$ cat src/rtl/ledger_pkg.sv
// Shared definitions for the ledger memory handshake: phase codes seen by the
// memory controller, transfer result codes, and the initiator state encoding.
package ledger_pkg;

    localparam logic [2:0] PROC_IDLE   = 3'd0;
    localparam logic [2:0] PROC_LOAD   = 3'd1;
    localparam logic [2:0] PROC_CHECK  = 3'd2;
    localparam logic [2:0] PROC_UPDATE = 3'd3;
    localparam logic [2:0] PROC_COMMIT = 3'd4;

    typedef enum logic [1:0] {
        ERR_OK       = 2'b00,
        ERR_FUNDS    = 2'b01,
        ERR_OVERFLOW = 2'b10,
        ERR_INVALID  = 2'b11
    } err_code_e;

    typedef enum logic [2:0] {
        ST_IDLE      = 3'd0,
        ST_REQUEST   = 3'd1,
        ST_LOAD_WAIT = 3'd2,
        ST_CHECK     = 3'd3,
        ST_UPDATE    = 3'd4,
        ST_COMMIT    = 3'd5,
        ST_RESPOND   = 3'd6
    } state_e;

endpackage

$ cat src/rtl/transfer_check.sv
// Pure combinational transfer rule: classifies a request and produces the
// balances to write back (unchanged on any error).
module transfer_check
    import ledger_pkg::*;
#(
    parameter int WIDTH = 32
) (
    input  logic [WIDTH-1:0] amount,
    input  logic [WIDTH-1:0] sender_balance,
    input  logic [WIDTH-1:0] receiver_balance,
    input  logic             same_account,
    output err_code_e        code,
    output logic [WIDTH-1:0] new_sender_balance,
    output logic [WIDTH-1:0] new_receiver_balance
);

    logic [WIDTH:0] receiver_sum;

    assign receiver_sum = {1'b0, receiver_balance} + {1'b0, amount};

    always_comb begin
        code                 = ERR_OK;
        new_sender_balance   = sender_balance;
        new_receiver_balance = receiver_balance;
        if (amount == '0 || same_account) begin
            code = ERR_INVALID;
        end else if (amount > sender_balance) begin
            code = ERR_FUNDS;
        end else if (receiver_sum[WIDTH]) begin
            code = ERR_OVERFLOW;
        end else begin
            new_sender_balance   = sender_balance - amount;
            new_receiver_balance = receiver_sum[WIDTH-1:0];
        end
    end

endmodule

$ cat src/rtl/transfer_control.sv
// Initiator of the ledger load/validate/commit handshake. One request in
// flight; every output is a flop or a decode of the state register.
module transfer_control
    import ledger_pkg::*;
#(
    parameter int WIDTH     = 32,
    parameter int ADDR_W    = 5,
    parameter int LOAD_WAIT = 8
) (
    input  logic              clock,
    input  logic              reset,
    input  logic              req_valid,
    output logic              req_ready,
    input  logic [ADDR_W-1:0] req_sender,
    input  logic [ADDR_W-1:0] req_receiver,
    input  logic [WIDTH-1:0]  req_amount,
    input  logic              mem_done,
    input  logic [WIDTH-1:0]  sender_balance,
    input  logic [WIDTH-1:0]  receiver_balance,
    output logic              load_memory,
    output logic [2:0]        process,
    output logic [ADDR_W-1:0] sender_addr,
    output logic [ADDR_W-1:0] receiver_addr,
    output logic [WIDTH-1:0]  new_sender_balance,
    output logic [WIDTH-1:0]  new_receiver_balance,
    output logic              resp_valid,
    output logic              resp_ok,
    output logic [1:0]        resp_error
);

    localparam int CNT_W = $clog2(LOAD_WAIT + 1);
    localparam logic [CNT_W-1:0] CNT_LAST = CNT_W'(LOAD_WAIT - 1);

    state_e            state_q, state_d;
    logic [ADDR_W-1:0] sender_addr_q, sender_addr_d;
    logic [ADDR_W-1:0] receiver_addr_q, receiver_addr_d;
    logic [WIDTH-1:0]  amount_q, amount_d;
    logic [CNT_W-1:0]  cnt_q, cnt_d;
    logic [WIDTH-1:0]  sender_bal_q, sender_bal_d;
    logic [WIDTH-1:0]  receiver_bal_q, receiver_bal_d;
    err_code_e         code_q, code_d;
    logic [WIDTH-1:0]  new_sender_q, new_sender_d;
    logic [WIDTH-1:0]  new_receiver_q, new_receiver_d;

    logic [WIDTH-1:0]  chk_sender_bal;
    logic [WIDTH-1:0]  chk_receiver_bal;
    err_code_e         chk_code;
    logic [WIDTH-1:0]  chk_new_sender;
    logic [WIDTH-1:0]  chk_new_receiver;

    // Live memory data is only trusted in CHECK; afterwards the latched copy
    // feeds the rule so UPDATE computes from exactly what was classified.
    assign chk_sender_bal   = (state_q == ST_CHECK) ? sender_balance   : sender_bal_q;
    assign chk_receiver_bal = (state_q == ST_CHECK) ? receiver_balance : receiver_bal_q;

    transfer_check #(
        .WIDTH(WIDTH)
    ) u_check (
        .amount              (amount_q),
        .sender_balance      (chk_sender_bal),
        .receiver_balance    (chk_receiver_bal),
        .same_account        (sender_addr_q == receiver_addr_q),
        .code                (chk_code),
        .new_sender_balance  (chk_new_sender),
        .new_receiver_balance(chk_new_receiver)
    );

    always_comb begin
        state_d         = state_q;
        sender_addr_d   = sender_addr_q;
        receiver_addr_d = receiver_addr_q;
        amount_d        = amount_q;
        cnt_d           = cnt_q;
        sender_bal_d    = sender_bal_q;
        receiver_bal_d  = receiver_bal_q;
        code_d          = code_q;
        new_sender_d    = new_sender_q;
        new_receiver_d  = new_receiver_q;
        case (state_q)
            ST_IDLE: begin
                if (req_valid) begin
                    sender_addr_d   = req_sender;
                    receiver_addr_d = req_receiver;
                    amount_d        = req_amount;
                    state_d         = ST_REQUEST;
                end
            end
            ST_REQUEST: begin
                cnt_d   = '0;
                state_d = ST_LOAD_WAIT;
            end
            ST_LOAD_WAIT: begin
                // Only cycles with the controller busy count toward the load.
                if (!mem_done) begin
                    if (cnt_q == CNT_LAST) begin
                        state_d = ST_CHECK;
                    end else begin
                        cnt_d = cnt_q + 1'b1;
                    end
                end
            end
            ST_CHECK: begin
                sender_bal_d   = sender_balance;
                receiver_bal_d = receiver_balance;
                code_d         = chk_code;
                state_d        = ST_UPDATE;
            end
            ST_UPDATE: begin
                new_sender_d   = chk_new_sender;
                new_receiver_d = chk_new_receiver;
                state_d        = ST_COMMIT;
            end
            ST_COMMIT: begin
                if (mem_done) begin
                    state_d = ST_RESPOND;
                end
            end
            ST_RESPOND: begin
                state_d = ST_IDLE;
            end
            default: begin
                state_d = ST_IDLE;
            end
        endcase
    end

    always_ff @(posedge clock) begin
        if (reset) begin
            state_q         <= ST_IDLE;
            sender_addr_q   <= '0;
            receiver_addr_q <= '0;
            amount_q        <= '0;
            cnt_q           <= '0;
            sender_bal_q    <= '0;
            receiver_bal_q  <= '0;
            code_q          <= ERR_OK;
            new_sender_q    <= '0;
            new_receiver_q  <= '0;
        end else begin
            state_q         <= state_d;
            sender_addr_q   <= sender_addr_d;
            receiver_addr_q <= receiver_addr_d;
            amount_q        <= amount_d;
            cnt_q           <= cnt_d;
            sender_bal_q    <= sender_bal_d;
            receiver_bal_q  <= receiver_bal_d;
            code_q          <= code_d;
            new_sender_q    <= new_sender_d;
            new_receiver_q  <= new_receiver_d;
        end
    end

    always_comb begin
        process = PROC_IDLE;
        case (state_q)
            ST_REQUEST, ST_LOAD_WAIT: process = PROC_LOAD;
            ST_CHECK:                 process = PROC_CHECK;
            ST_UPDATE:                process = PROC_UPDATE;
            ST_COMMIT:                process = PROC_COMMIT;
            default:                  process = PROC_IDLE;
        endcase
    end

    assign req_ready            = (state_q == ST_IDLE);
    assign load_memory          = (state_q == ST_REQUEST);
    assign resp_valid           = (state_q == ST_RESPOND);
    assign resp_ok              = (state_q == ST_RESPOND) && (code_q == ERR_OK);
    assign resp_error           = (state_q == ST_RESPOND) ? code_q : ERR_OK;
    assign sender_addr          = sender_addr_q;
    assign receiver_addr        = receiver_addr_q;
    assign new_sender_balance   = new_sender_q;
    assign new_receiver_balance = new_receiver_q;

endmodule

$ cat config.mk
export PLATFORM = ihp-sg13g2
export DESIGN_NAME = transfer_control
export DESIGN_NICKNAME = d
export VERILOG_FILES = /design/src/rtl/ledger_pkg.sv /design/src/rtl/transfer_check.sv /design/src/rtl/transfer_control.sv
export SDC_FILE = /design/constraint.sdc
export NUM_CORES = 1
export LEC_CHECK = 0
export BUFFER_PORTS_ARGS = -buffer_cell sg13g2_buf_4
export CORE_MARGIN = 20
export CORE_UTILIZATION = 60
export CTS_CLUSTER_SIZE = 5
export DETAILED_ROUTE_END_ITERATION = 10
export PLACE_DENSITY = 0.84
export SYNTH_ARGS = -nofsm -noshare
export SYNTH_HDL_FRONTEND = slang
export SYNTH_SLANG_ARGS = --single-unit
$ cat constraint.sdc
create_clock -name clock -period 5.53 [get_ports clock]
set_input_delay 0.553 -clock clock [delete_from_list [all_inputs] [get_ports clock]]
set_output_delay 0.553 -clock clock [all_outputs]
set_load 0.05 [all_outputs]
Word-level counts from Yosys, hierarchy flattened
Index checks and enable logic that the tools add are counted.
{ "word_totals": {"output_inout_bits": 83, "reg_bits": 179} }
{ "op_classes": {"n_reduce_logical": 10, "n_eq_ne": 13, "mux": 21, "n_addsub": 3, "magnitude_cmp": 1} }
{ "ops": {"columns": ["cell", "count"], "rows": [
  ["$mux W32", 8],
  ["$add A32 B32 Y33", 1],
  ["$gt A32 B32 Y1", 1],
  ["$logic_not A32 Y1", 1],
  ["$sub A32 B32 Y32", 1],
  ["$pmux W3 S6", 1],
  ["$mux W3", 4],
  ["$pmux W3 S4", 1],
  ["$ne A2 B2 Y1 const B", 5],
  ["$eq A3 B3 Y1 const B", 3],
  ["$mux W2", 4],
  ["$mux W4", 2],
  ["$pmux W4 S2", 1],
  ["$eq A3 B2 Y1 const B", 2],
  ["$eq A5 B5 Y1", 1],
  ["$add A4 B1 Y4 const B", 1],
  ["$eq A4 B3 Y1 const B", 1],
  ["$reduce_and A4 Y1", 1],
  ["$eq A3 B1 Y1 const B", 1],
  ["$logic_not A3 Y1", 1],
  ["$reduce_and A3 Y1", 1],
  ["$logic_not A2 Y1", 1],
  ["$reduce_and A2 Y1", 1],
  ["$reduce_bool A2 Y1", 1],
  ["other kinds (3)", 3]
]} }

Longest topological paths before layout
Gate-level depths: netlist (run 1).
{ "logic_depth": {"ltp_word": 6, "depth_mapped": 22, "depth_no_buf": 14} }

Hierarchy
A second synthesis (run 1) with hierarchy kept.
{ "hier_totals": {"hier_cells": 1555, "area_unflattened_um2": 22568.6} }
{ "by_module_without_submodules": {"columns": ["module", "cells_per_inst", "seq_area_each_um2", "n_inst", "area_each_um2"], "rows": [
  ["transfer_control", 748, 8769.0, 1, 14395.4],
  ["transfer_check", 807, 0.0, 1, 8173.3]
]} }

Worst setup path after synthesis (run 1)
No wires, ideal clock.
{ "synth_timing": {"path_type": "input to register", "startpoint": "input receiver_balance[3]", "endpoint": "register new_sender_q[19] (netlist: new_sender_balance[19])", "t_arrival_ns": 2.351, "setup_slack_ns": 3.051, "cell_stages": 18, "cell_sequence": "and2_1 > mux2_1 > nor4_2 > o21ai_1 > and2_1 > buf_1 > o21ai_1 > nand4_1 > and3_1 > buf_4 > a21o_1 > a22oi_1 > nand2b_1 > buf_8 > buf_16 > nand4_1 > xnor2_1 > o21ai_1"} }
{ "synth_between": {"elab_chain_cells": 5} }
{ "synth_rtl": {"columns": ["element", "line_no", "source"], "rows": [
  ["from (decl)", "transfer_control.sv:19", "input logic [WIDTH-1:0] receiver_balance,"],
  ["$mux W32", null, null],
  ["$add A32 B32 Y33", "transfer_check.sv:19", "assign receiver_sum = {1'b0, receiver_balance} + {1'b0, amount};"],
  ["$mux W32", "transfer_check.sv:29", "end else if (receiver_sum[WIDTH]) begin"],
  ["$mux W32", "transfer_check.sv:27", "end else if (amount > sender_balance) begin"],
  ["$mux W32", "transfer_check.sv:25", "if (amount == '0 || same_account) begin"],
  ["to (signal assigned)", "transfer_control.sv:148", "new_sender_q <= new_sender_d;"],
  ["to (decl)", "transfer_control.sv:42", "logic [WIDTH-1:0] new_sender_q, new_sender_d;"]
]} }
No other way between the ends.
A chain may end at the register's enable or synchronous reset.

Worst setup path in the final report (run 1)
{ "layout_timing": {"startpoint": "register state_q[1]", "endpoint": "register new_sender_q[11] (netlist: new_sender_balance[11])"} }
{ "layout_between": {"elab_chain_cells": 6, "word_cells_on_any_way": 10, "cone_classes": "add/sub (2); order compare (1); eq/ne (2); mux (5)"} }
{ "layout_rtl": {"columns": ["element", "line_no", "source"], "rows": [
  ["from (decl)", "transfer_control.sv:34", "state_e state_q, state_d;"],
  ["from (signal assigned)", "transfer_control.sv:140", "state_q <= state_d;"],
  ["$eq A3 B2 Y1", "transfer_control.sv:53, transfer_control.sv:54", null],
  ["$mux W32", null, null],
  ["$sub A32 B32 Y32 or $add A32 B32 Y33 (tied branches)", "transfer_check.sv:32, transfer_check.sv:19", null],
  ["$mux W32", "transfer_check.sv:29", null],
  ["$mux W32", "transfer_check.sv:27", null],
  ["$mux W32", "transfer_check.sv:25", null]
]} }
Parallel ways exist; a longest one is shown, timed or not.

==> results of run 1 <==
area by class of cell:
class                   instances  area (sq um)
clock inverters                13         70.76
repair buffers                314          3672
tie cells                     179          1299
multi-input cells            1160         11830
inverters                      78         424.6
fillers                      1643          8901
clock buffers                  49          1504
flip-flops and latches        179          8769
layout by cell type, fill, tap and decap left out:
cell      netlist  final
inv_1          78     91
or2_1          17     17
and2_1         39     39
and3_1          3      3
dfrbpq_1      179    179
nor4_1         21     21
a21oi_2         2      2
or3_1           3      3
nand4_1        12     12
a21oi_1       117    117
buf_8          12     33
or4_1           3      3
nand2_1       209    209
xor2_1         41     41
buf_16          3     16
o21ai_1       129    129
buf_4          15    192
a22oi_1        20     20
a221oi_1       19     19
nand3_1        96     96
a21o_1         23     23
nand3b_1        5      5
nor2b_1        52     52
nor3_2          1      1
nor2_1        113    113
nand2b_1       26     26
tiehi           1    179
nor3_1         24     24
mux2_1         73     73
and4_1          2      2
buf_1          97    122
nor4_2          5      5
xnor2_1       105    105
layer usage:
layer | track usage, % | up-vias | wire length, um
Metal5 | 0 | - | 43
Metal4 | 0.4245 | 8 | 3029
Metal3 | 19.35 | 511 | 22790
Metal2 | 30.25 | 5314 | 24890
Metal1 | - | 5970 | -
logic make-up (layout without fill, tap and decap cells):
group	count (synthesis)	in the layout
flops	179	179
simple gates	631	631
compound gates	310	310
mux	73	73
buf+inv	215	454
xor+xnor	146	146
other cells	1	179
flip-flops by register name, summed over array words and instances (netlist names):
signal,flops
amount_q,32
cnt_q,4
code_q,2
new_receiver_balance,32
new_sender_balance,32
receiver_addr,5
receiver_bal_q,32
sender_addr,5
sender_bal_q,32
state_q,3
power by group through the flow:
stage | logic, W | clock network, W | registers, W
2_1_floorplan | 0.000373 | 0 | 0.00183
3_3_place_gp | 0.000499 | 0 | 0.00184
3_5_place_dp | 0.000510 | 0 | 0.00184
4_1_cts | 0.000514 | 0.00130 | 0.00182
5_1_grt | 0.000572 | 0.00136 | 0.00182
6_report | 0.000525 | 0.00129 | 0.00182
stage by stage:
step / power, W / instances / utilization [%] / instance area, sq um
global placement: 0.002334 / 1910 / 71.27 / 25990
CTS: 0.003638 / 1972 / 75.59 / 27570
detailed placement: 0.002347 / 1910 / 71.27 / 25990
floorplan: 0.002204 / 1733 / - / 23750
finish: 0.003639 / 1972 / 75.59 / 27570
global route: 0.003753 / 1972 / 75.59 / 27570
final timing paths:
check	cells after the start	startpoint	to	slack, ns
worst max-delay path	20	state_q[1]$_SDFFE_PP0P_	new_sender_balance[11]$_SDFFE_PP0P_	1.48
worst min-delay path	2	new_sender_balance[19]$_SDFFE_PP0P_	new_sender_balance[19]$_SDFFE_PP0P_	0.28
worst max register to register	20	state_q[1]$_SDFFE_PP0P_	new_sender_balance[11]$_SDFFE_PP0P_	1.48
worst min register to register	2	new_sender_balance[19]$_SDFFE_PP0P_	new_sender_balance[19]$_SDFFE_PP0P_	0.28
critical path: cells and delay by family (launching register included):
kind            cells  cell delay, ns
xor+xnor            2            0.26
flops               1            0.24
mux                 1            0.26
buf+inv             6            1.22
compound gates      6            1.06
simple gates        5            0.86
==> results by group, run 1 <==
Outcome
  – Status: complete, but fails checks
  – Failing checks: fanout limit

Setup path
  – Type of origin of the critical path: flip-flop
  – Worst path slowest cell: a21oi_1
  – Crit path top cell by count: buf_1
  – Crit-path max FO: 8
  – Critical path type: flip-flop to flip-flop
  – Crit path required time: around 5.8 ns
  – Arr. time, crit path: approximately 4.3 ns
  – CP endpoint kind: flip-flop
  – Worst path max stage delay: around 0.28 ns
  – Critical-path cell list: nand3b_1 > buf_1 > buf_1 > buf_1 > mux2_1 > xnor2_1 > nand4_1 > nor4_1 > a22oi_1 > a21o_1 > a22oi_1 > nor4_2 > a21o_1 > a21oi_1 > buf_1 > buf_1 > buf_1 > nand3_1 > xnor2_1 > o21ai_1

STA
  – Final Setup Violations: 0
  – Setup TNS: 0 ns
  – Peak Freq: around 0.25 GHz
  – Fin crit share: around three quarters
  – RSZ-0062 raised after global routing: no
  – Clock Skew: approximately 0.0084 ns
  – Final hold slack: 0.2822 ns
  – Tmin final: ~4 ns
  – Max-fanout violation count: 1
  – Slew Limit Fails: 0
  – Least-Margin Pin Slew: between 0.4 and 0.5 ns
  – Hold Fails Final Rpt: 0
  – Fin worst setup slack: roughly 1.5 ns
  – Relative slew slack: 82.66%

Hold path
  – HP Class: flip-flop to flip-flop

Power and ir drop
  – Sequential power share: between 50% and 60%
  – Clock network fraction of total power: a little over a third
  – Int Power: around 0.0029 W
  – Switching pwr: 0.0007636 W
  – Switching Share: 20.98%
  – VDD IR-drop max: 0.002211 V
  – Pwr Density: approximately 130 mW/mm^2
  – Combinational fraction of design power: 14.4%
  – Leak Pwr: 743.5 nW

Synth
  – Top post-synthesis cells by area: dfrbpq_1 39%, xnor2_1 6.8%, nand2_1 6.8%, mux2_1 5.9%, o21ai_1 5.2%
  – Area leader, netlist: dfrbpq_1
  – Top FF cell, synth: dfrbpq_1
  – Post-synthesis sequential element count: 179
  – Simple-Gate Fraction of Synth Area: a little under a quarter
  – Cells after Synth: 1555
  – Post-synthesis mux area share: approximately 5.9%
  – Mapped cell area: about 0.022 sq mm
  – Synth top area share: between 30% and 40%
  – YS warnings: 1
  – Yosys cell types: 34
  – XOR/XNOR Fraction of Synth Area: about a tenth
  – Largest family of logic cells by synthesized area: simple AND/OR/NAND/NOR gates
  – Syn_area_per_cell: 14.44 sq um
  – Most numerous cell in the Yosys netlist: nand2_1
  – Compound-cell area share of the yosys netlist: a little over an eighth
  – Top cells by count, synth: 209 x nand2_1, 179 x dfrbpq_1, 129 x o21ai_1, 117 x a21oi_1, 113 x nor2_1
  – Sequential cell area fraction in the yosys report: between 30% and 40%

Final layout
  – Final nets: 2071
  – Diodes inserted: 0
  – Share of cells above drive strength 1: between 10% and 20%
  – Synthesis-to-layout area growth: 22.74%

Route
  – DRT iter0 DRCs: a little over 900
  – Wire per inst: around 26 um
  – Vias per cell: around 6.0
  – Routed Antenna Nets: 0
  – Via count: 11800
  – Final WL: roughly 50 mm
  – DRC violations left: 0
  – DRT Pass-1 Iters: 5

Clocking
  – Sink Count: around 180
  – CTS Root Cell: buf_8
  – CTS buffer count: just under 50
  – Clk buf depth: 3
  – Worst skew pair latency: ~0.38 ns
  – Clock transition at path regs: 0.03 ns
  – Postcts setup bufs: 0
  – CTS resizes: 0
  – CTS tree: done
  – Depth of the CTS H-tree: 5
  – Hold bufs inserted after CTS: 0

Floorplan
  – Die Y: roughly 230 um
  – Die area: between 0.05 and 0.06 sq mm
  – Initial Util: about three fifths
  – Well-tap cell count: 0
  – Placement row count: 50
  – Core Area: 0.03647 sq mm
  – DIE WIDTH: 233.5 um
  – I/O pin cnt: roughly 190

GRT
  – First-pass GRT wire length: roughly 79 mm
  – Number of global-route vias before repair: around 12000
  – Total gr overflow: 0
  – Largest net degree at the start of global routing: 17
  – Total global-route track usage: 12.20%
  – Initial antenna violation count: 0

Placement
  – Routability Congestion: 0.5816
  – PortBufs: ~190
  – Place WS: 1.584 ns
  – HPWL Detailed: slightly above 40 mm

Run
  – MaxCap Viol Count: 0
Note: power is estimated with default switching activity, not from simulation.
==> inputs of run 2 (changes only) <==
- ABC_AREA: unset -> 1
- CORE_UTILIZATION: 60 -> 58
- PLACE_DENSITY: 0.84 -> 0.83
- clock period: 5.53 -> 3.9 ns (I/O delays scaled with it)
==> run 2 against run 1 <==
Compared with the run above: the run still ends with fanout limit unresolved; sequential power rose by 67%; worst hold slack got worse by 0.14 ns; critical path depth up 18; design area fell by 3.6%; via count is 4.5% lower; fmax up 6.8%; critical path type unchanged.
==> results by group, run 2 <==
Outcome
  – Status: complete, but fails checks
  – Failing checks: fanout limit

Final layout
  – Synthesis-to-layout area growth: 31.09%
  – Final Util: a little under 80%
  – Fill cell count: ~1500
  – Area of the multi-input gates: 0.01014 sq mm
  – Diodes inserted: 0
  – Commonest non-fill, non-tap cell in the layout: nand2_1
  – Share of cells above drive strength 1: about a fifth
  – Final nets: 2119
  – Commonest non-fill, non-tap cells in the layout: 267 x nand2_1, 200 x buf_4, 188 x nor2_1, 179 x tiehi, 176 x dfrbpq_1
  – Register area: 0.008774 sq mm

Floorplan
  – Die area: just over 0.05 sq mm
  – DIE WIDTH: around 230 um
  – Well-tap cell count: 0
  – Initial Util: about three fifths
  – Core Area: between 0.03 and 0.04 sq mm
  – Placement row count: 48
  – Die Y: about 230 um
  – I/O pin cnt: around 190

Synth
  – Compound-cell area share of the yosys netlist: roughly 13%
  – Sequential cell area fraction in the yosys report: a little over two fifths
  – Area leader, netlist: dfrbpq_1
  – Top FF cell, synth: dfrbpq_1
  – Top cells by count, synth: 285 x nand2_1, 195 x nor2_1, 179 x dfrbpq_1, 154 x a21oi_1, 117 x o21ai_1
  – Top post-synthesis cells by area: dfrbpq_1 43%, nand2_1 10%, nor2_1 7.0%, a21oi_1 6.9%, o21ai_1 5.2%
  – Post-synthesis mux area share: 0%
  – Synth top area share: 43.24%
  – Syn_area_per_cell: 13.63 sq um
  – Mapped cell area: between 0.02 and 0.025 sq mm
  – YS warnings: 1
  – Yosys cell types: 31
  – Most numerous cell in the Yosys netlist: nand2_1
  – Post-synthesis sequential element count: approximately 180
  – Cells after Synth: 1488
  – XOR/XNOR Fraction of Synth Area: 3.508%
  – Largest family of logic cells by synthesized area: simple AND/OR/NAND/NOR gates
  – Simple-Gate Fraction of Synth Area: roughly 33%

GRT
  – Largest net degree at the start of global routing: 17
  – Total gr overflow: 0
  – First-pass GRT wire length: 71.42 mm
  – Number of global-route vias before repair: ~11000
  – Total global-route track usage: 11.75%
  – Initial antenna violation count: 0

Setup path
  – Arr. time, crit path: 4.05 ns
  – Crit path required time: ~4.2 ns
  – Crit path top cell by count: nand2_2
  – Worst path max stage delay: about 0.21 ns
  – CP endpoint kind: flip-flop
  – Crit-path max FO: 8
  – Worst Path Buf+Inv: 4
  – Crit-path leading delay family: simple AND/OR/NAND/NOR gates
  – Critical path type: flip-flop to flip-flop
  – Worst path slowest cell: dfrbpq_2
  – Type of origin of the critical path: flip-flop

Clocking
  – Depth of the CTS H-tree: 5
  – Sink Count: around 180
  – CTS Root Cell: buf_8
  – Clk buf depth: 3
  – Worst skew pair latency: 0.39 ns
  – CTS tree: done
  – Clock transition at path regs: 0.03 ns
  – CTS buffer count: between 40 and 50

Route
  – Vias per cell: about 5.6
  – Wire length on Metal2: between 20 and 30 mm
  – Wire per inst: roughly 23 um
  – Routed wl Metal3: 18.96 mm
  – Via count: between 10000 and 15000
  – Routed Antenna Nets: 0
  – Final WL: ~47 mm
  – DRT Pass-1 Iters: 5
  – WL Metal4: ~2.5 mm
  – DRC violations left: 0
  – DRT iter0 DRCs: between 500 and 600

STA
  – Relative slew slack: between 80 and 90%
  – Final Setup Violations: 0
  – Clock Skew: 0.02219 ns
  – Final hold slack: approximately 0.14 ns
  – Slew Limit Fails: 0
  – Tmin final: approximately 3.8 ns
  – Fin crit share: around 97%
  – Hold Fails Final Rpt: 0
  – Least-Margin Pin Slew: 0.3251 ns
  – Peak Freq: about 0.26 GHz
  – Fin worst setup slack: ~0.11 ns
  – Max-fanout violation count: 1

Placement
  – HPWL Detailed: between 30 and 40 mm
  – Routability Congestion: around 0.54
  – PortBufs: approximately 190
  – Place WS: -0.03264 ns

Power and ir drop
  – VDD IR-drop max: between 0.015 and 0.02 V
  – Pwr Density: between 300 and 400 mW/mm^2
  – Leak Pwr: 647.0 nW
  – Power Total: about 0.0090 W

Hold path
  – HP Class: input pin to flip-flop

Run
  – MaxCap Viol Count: 0
-- run 2: cell types whose count changed after synthesis, sizes merged, moves of 19 or more --
cell    previous run  this run
buf              137        76
nor2             113       196
nor2b             52        33
nor4              26         7
and2              39         2
nand2            209       361
xor2              41        14
a21oi            119       157
a21o              23         1
mux2              73         0
nand2b            26       106
xnor2            105        35
-- run 2: cell type report --
cell class	instances	area share (%)
sequential	179	33.01
clock inverter	13	0.2662
multi-input combinational	1149	38.15
timing repair buffer	368	16.31
tie	179	4.887
inverter	83	1.727
clock buffer	49	5.658
-- run 2: path summary, 6_finish.rpt --
kind	depth (start not counted)	endpoint	start	slack, ns
max	38	new_sender_balance[30]$_SDFFE_PP0P_	state_q[2]$_SDFFE_PP0P_	0.11
min reg2reg	2	cnt_q[3]$_SDFFE_PP0P_	cnt_q[3]$_SDFFE_PP0P_	0.28
min	2	new_receiver_balance[30]$_SDFFE_PP0P_	reset	0.14
max reg2reg	38	new_sender_balance[30]$_SDFFE_PP0P_	state_q[2]$_SDFFE_PP0P_	0.11
-- run 2: routing by layer --
| layer | up-vias | GRT usage, % | share of wire, % |
|---|---|---|---|
| Metal1 | 5821 | - | - |
| Metal2 | 4999 | 31.26 | 55 |
| Metal3 | 446 | 17.06 | 40 |
| Metal4 | 0 | 0.3511 | 5.4 |
| Metal5 | - | 0 | 0 |
-- run 2: kinds of logic after synthesis --
family,count (synthesis)
other,1
and+or+nand+nor,820
AOI/OAI and AO/OA,280
buffers and inverters,159
xor gates and xnor gates,49
DFF,179
-- run 2: where the power goes --
group / switching [W] / internal, W / total, W
Sequential: 0.000133 / 0.00291 / 0.00304
Clock: 0.000608 / 0.00123 / 0.00184
Combinational: 0.00250 / 0.00166 / 0.00416
-- run 2: what timing repair did --
item / CTS / global route
endpoints found under the setup margin: 30 / 65
setup buffers: 3 / 58
gates resized for setup: 2 / 70
pin swaps: 3 / 21
hold buffers: 0 / 0
-- run 2: stage by stage --
| stage | instance area [sq um] | setup TNS [ns] | instances |
|---|---|---|---|
| 6_report | 26580 | 0 | 2020 |
| 5_1_grt | 26580 | -5.383 | 2020 |
| 4_1_cts | 25860 | 0 | 1963 |
| 3_5_place_dp | 24250 | -0.1281 | 1898 |
| 3_3_place_gp | 24250 | 0 | 1898 |
| 2_1_floorplan | 21570 | 0 | 1666 |
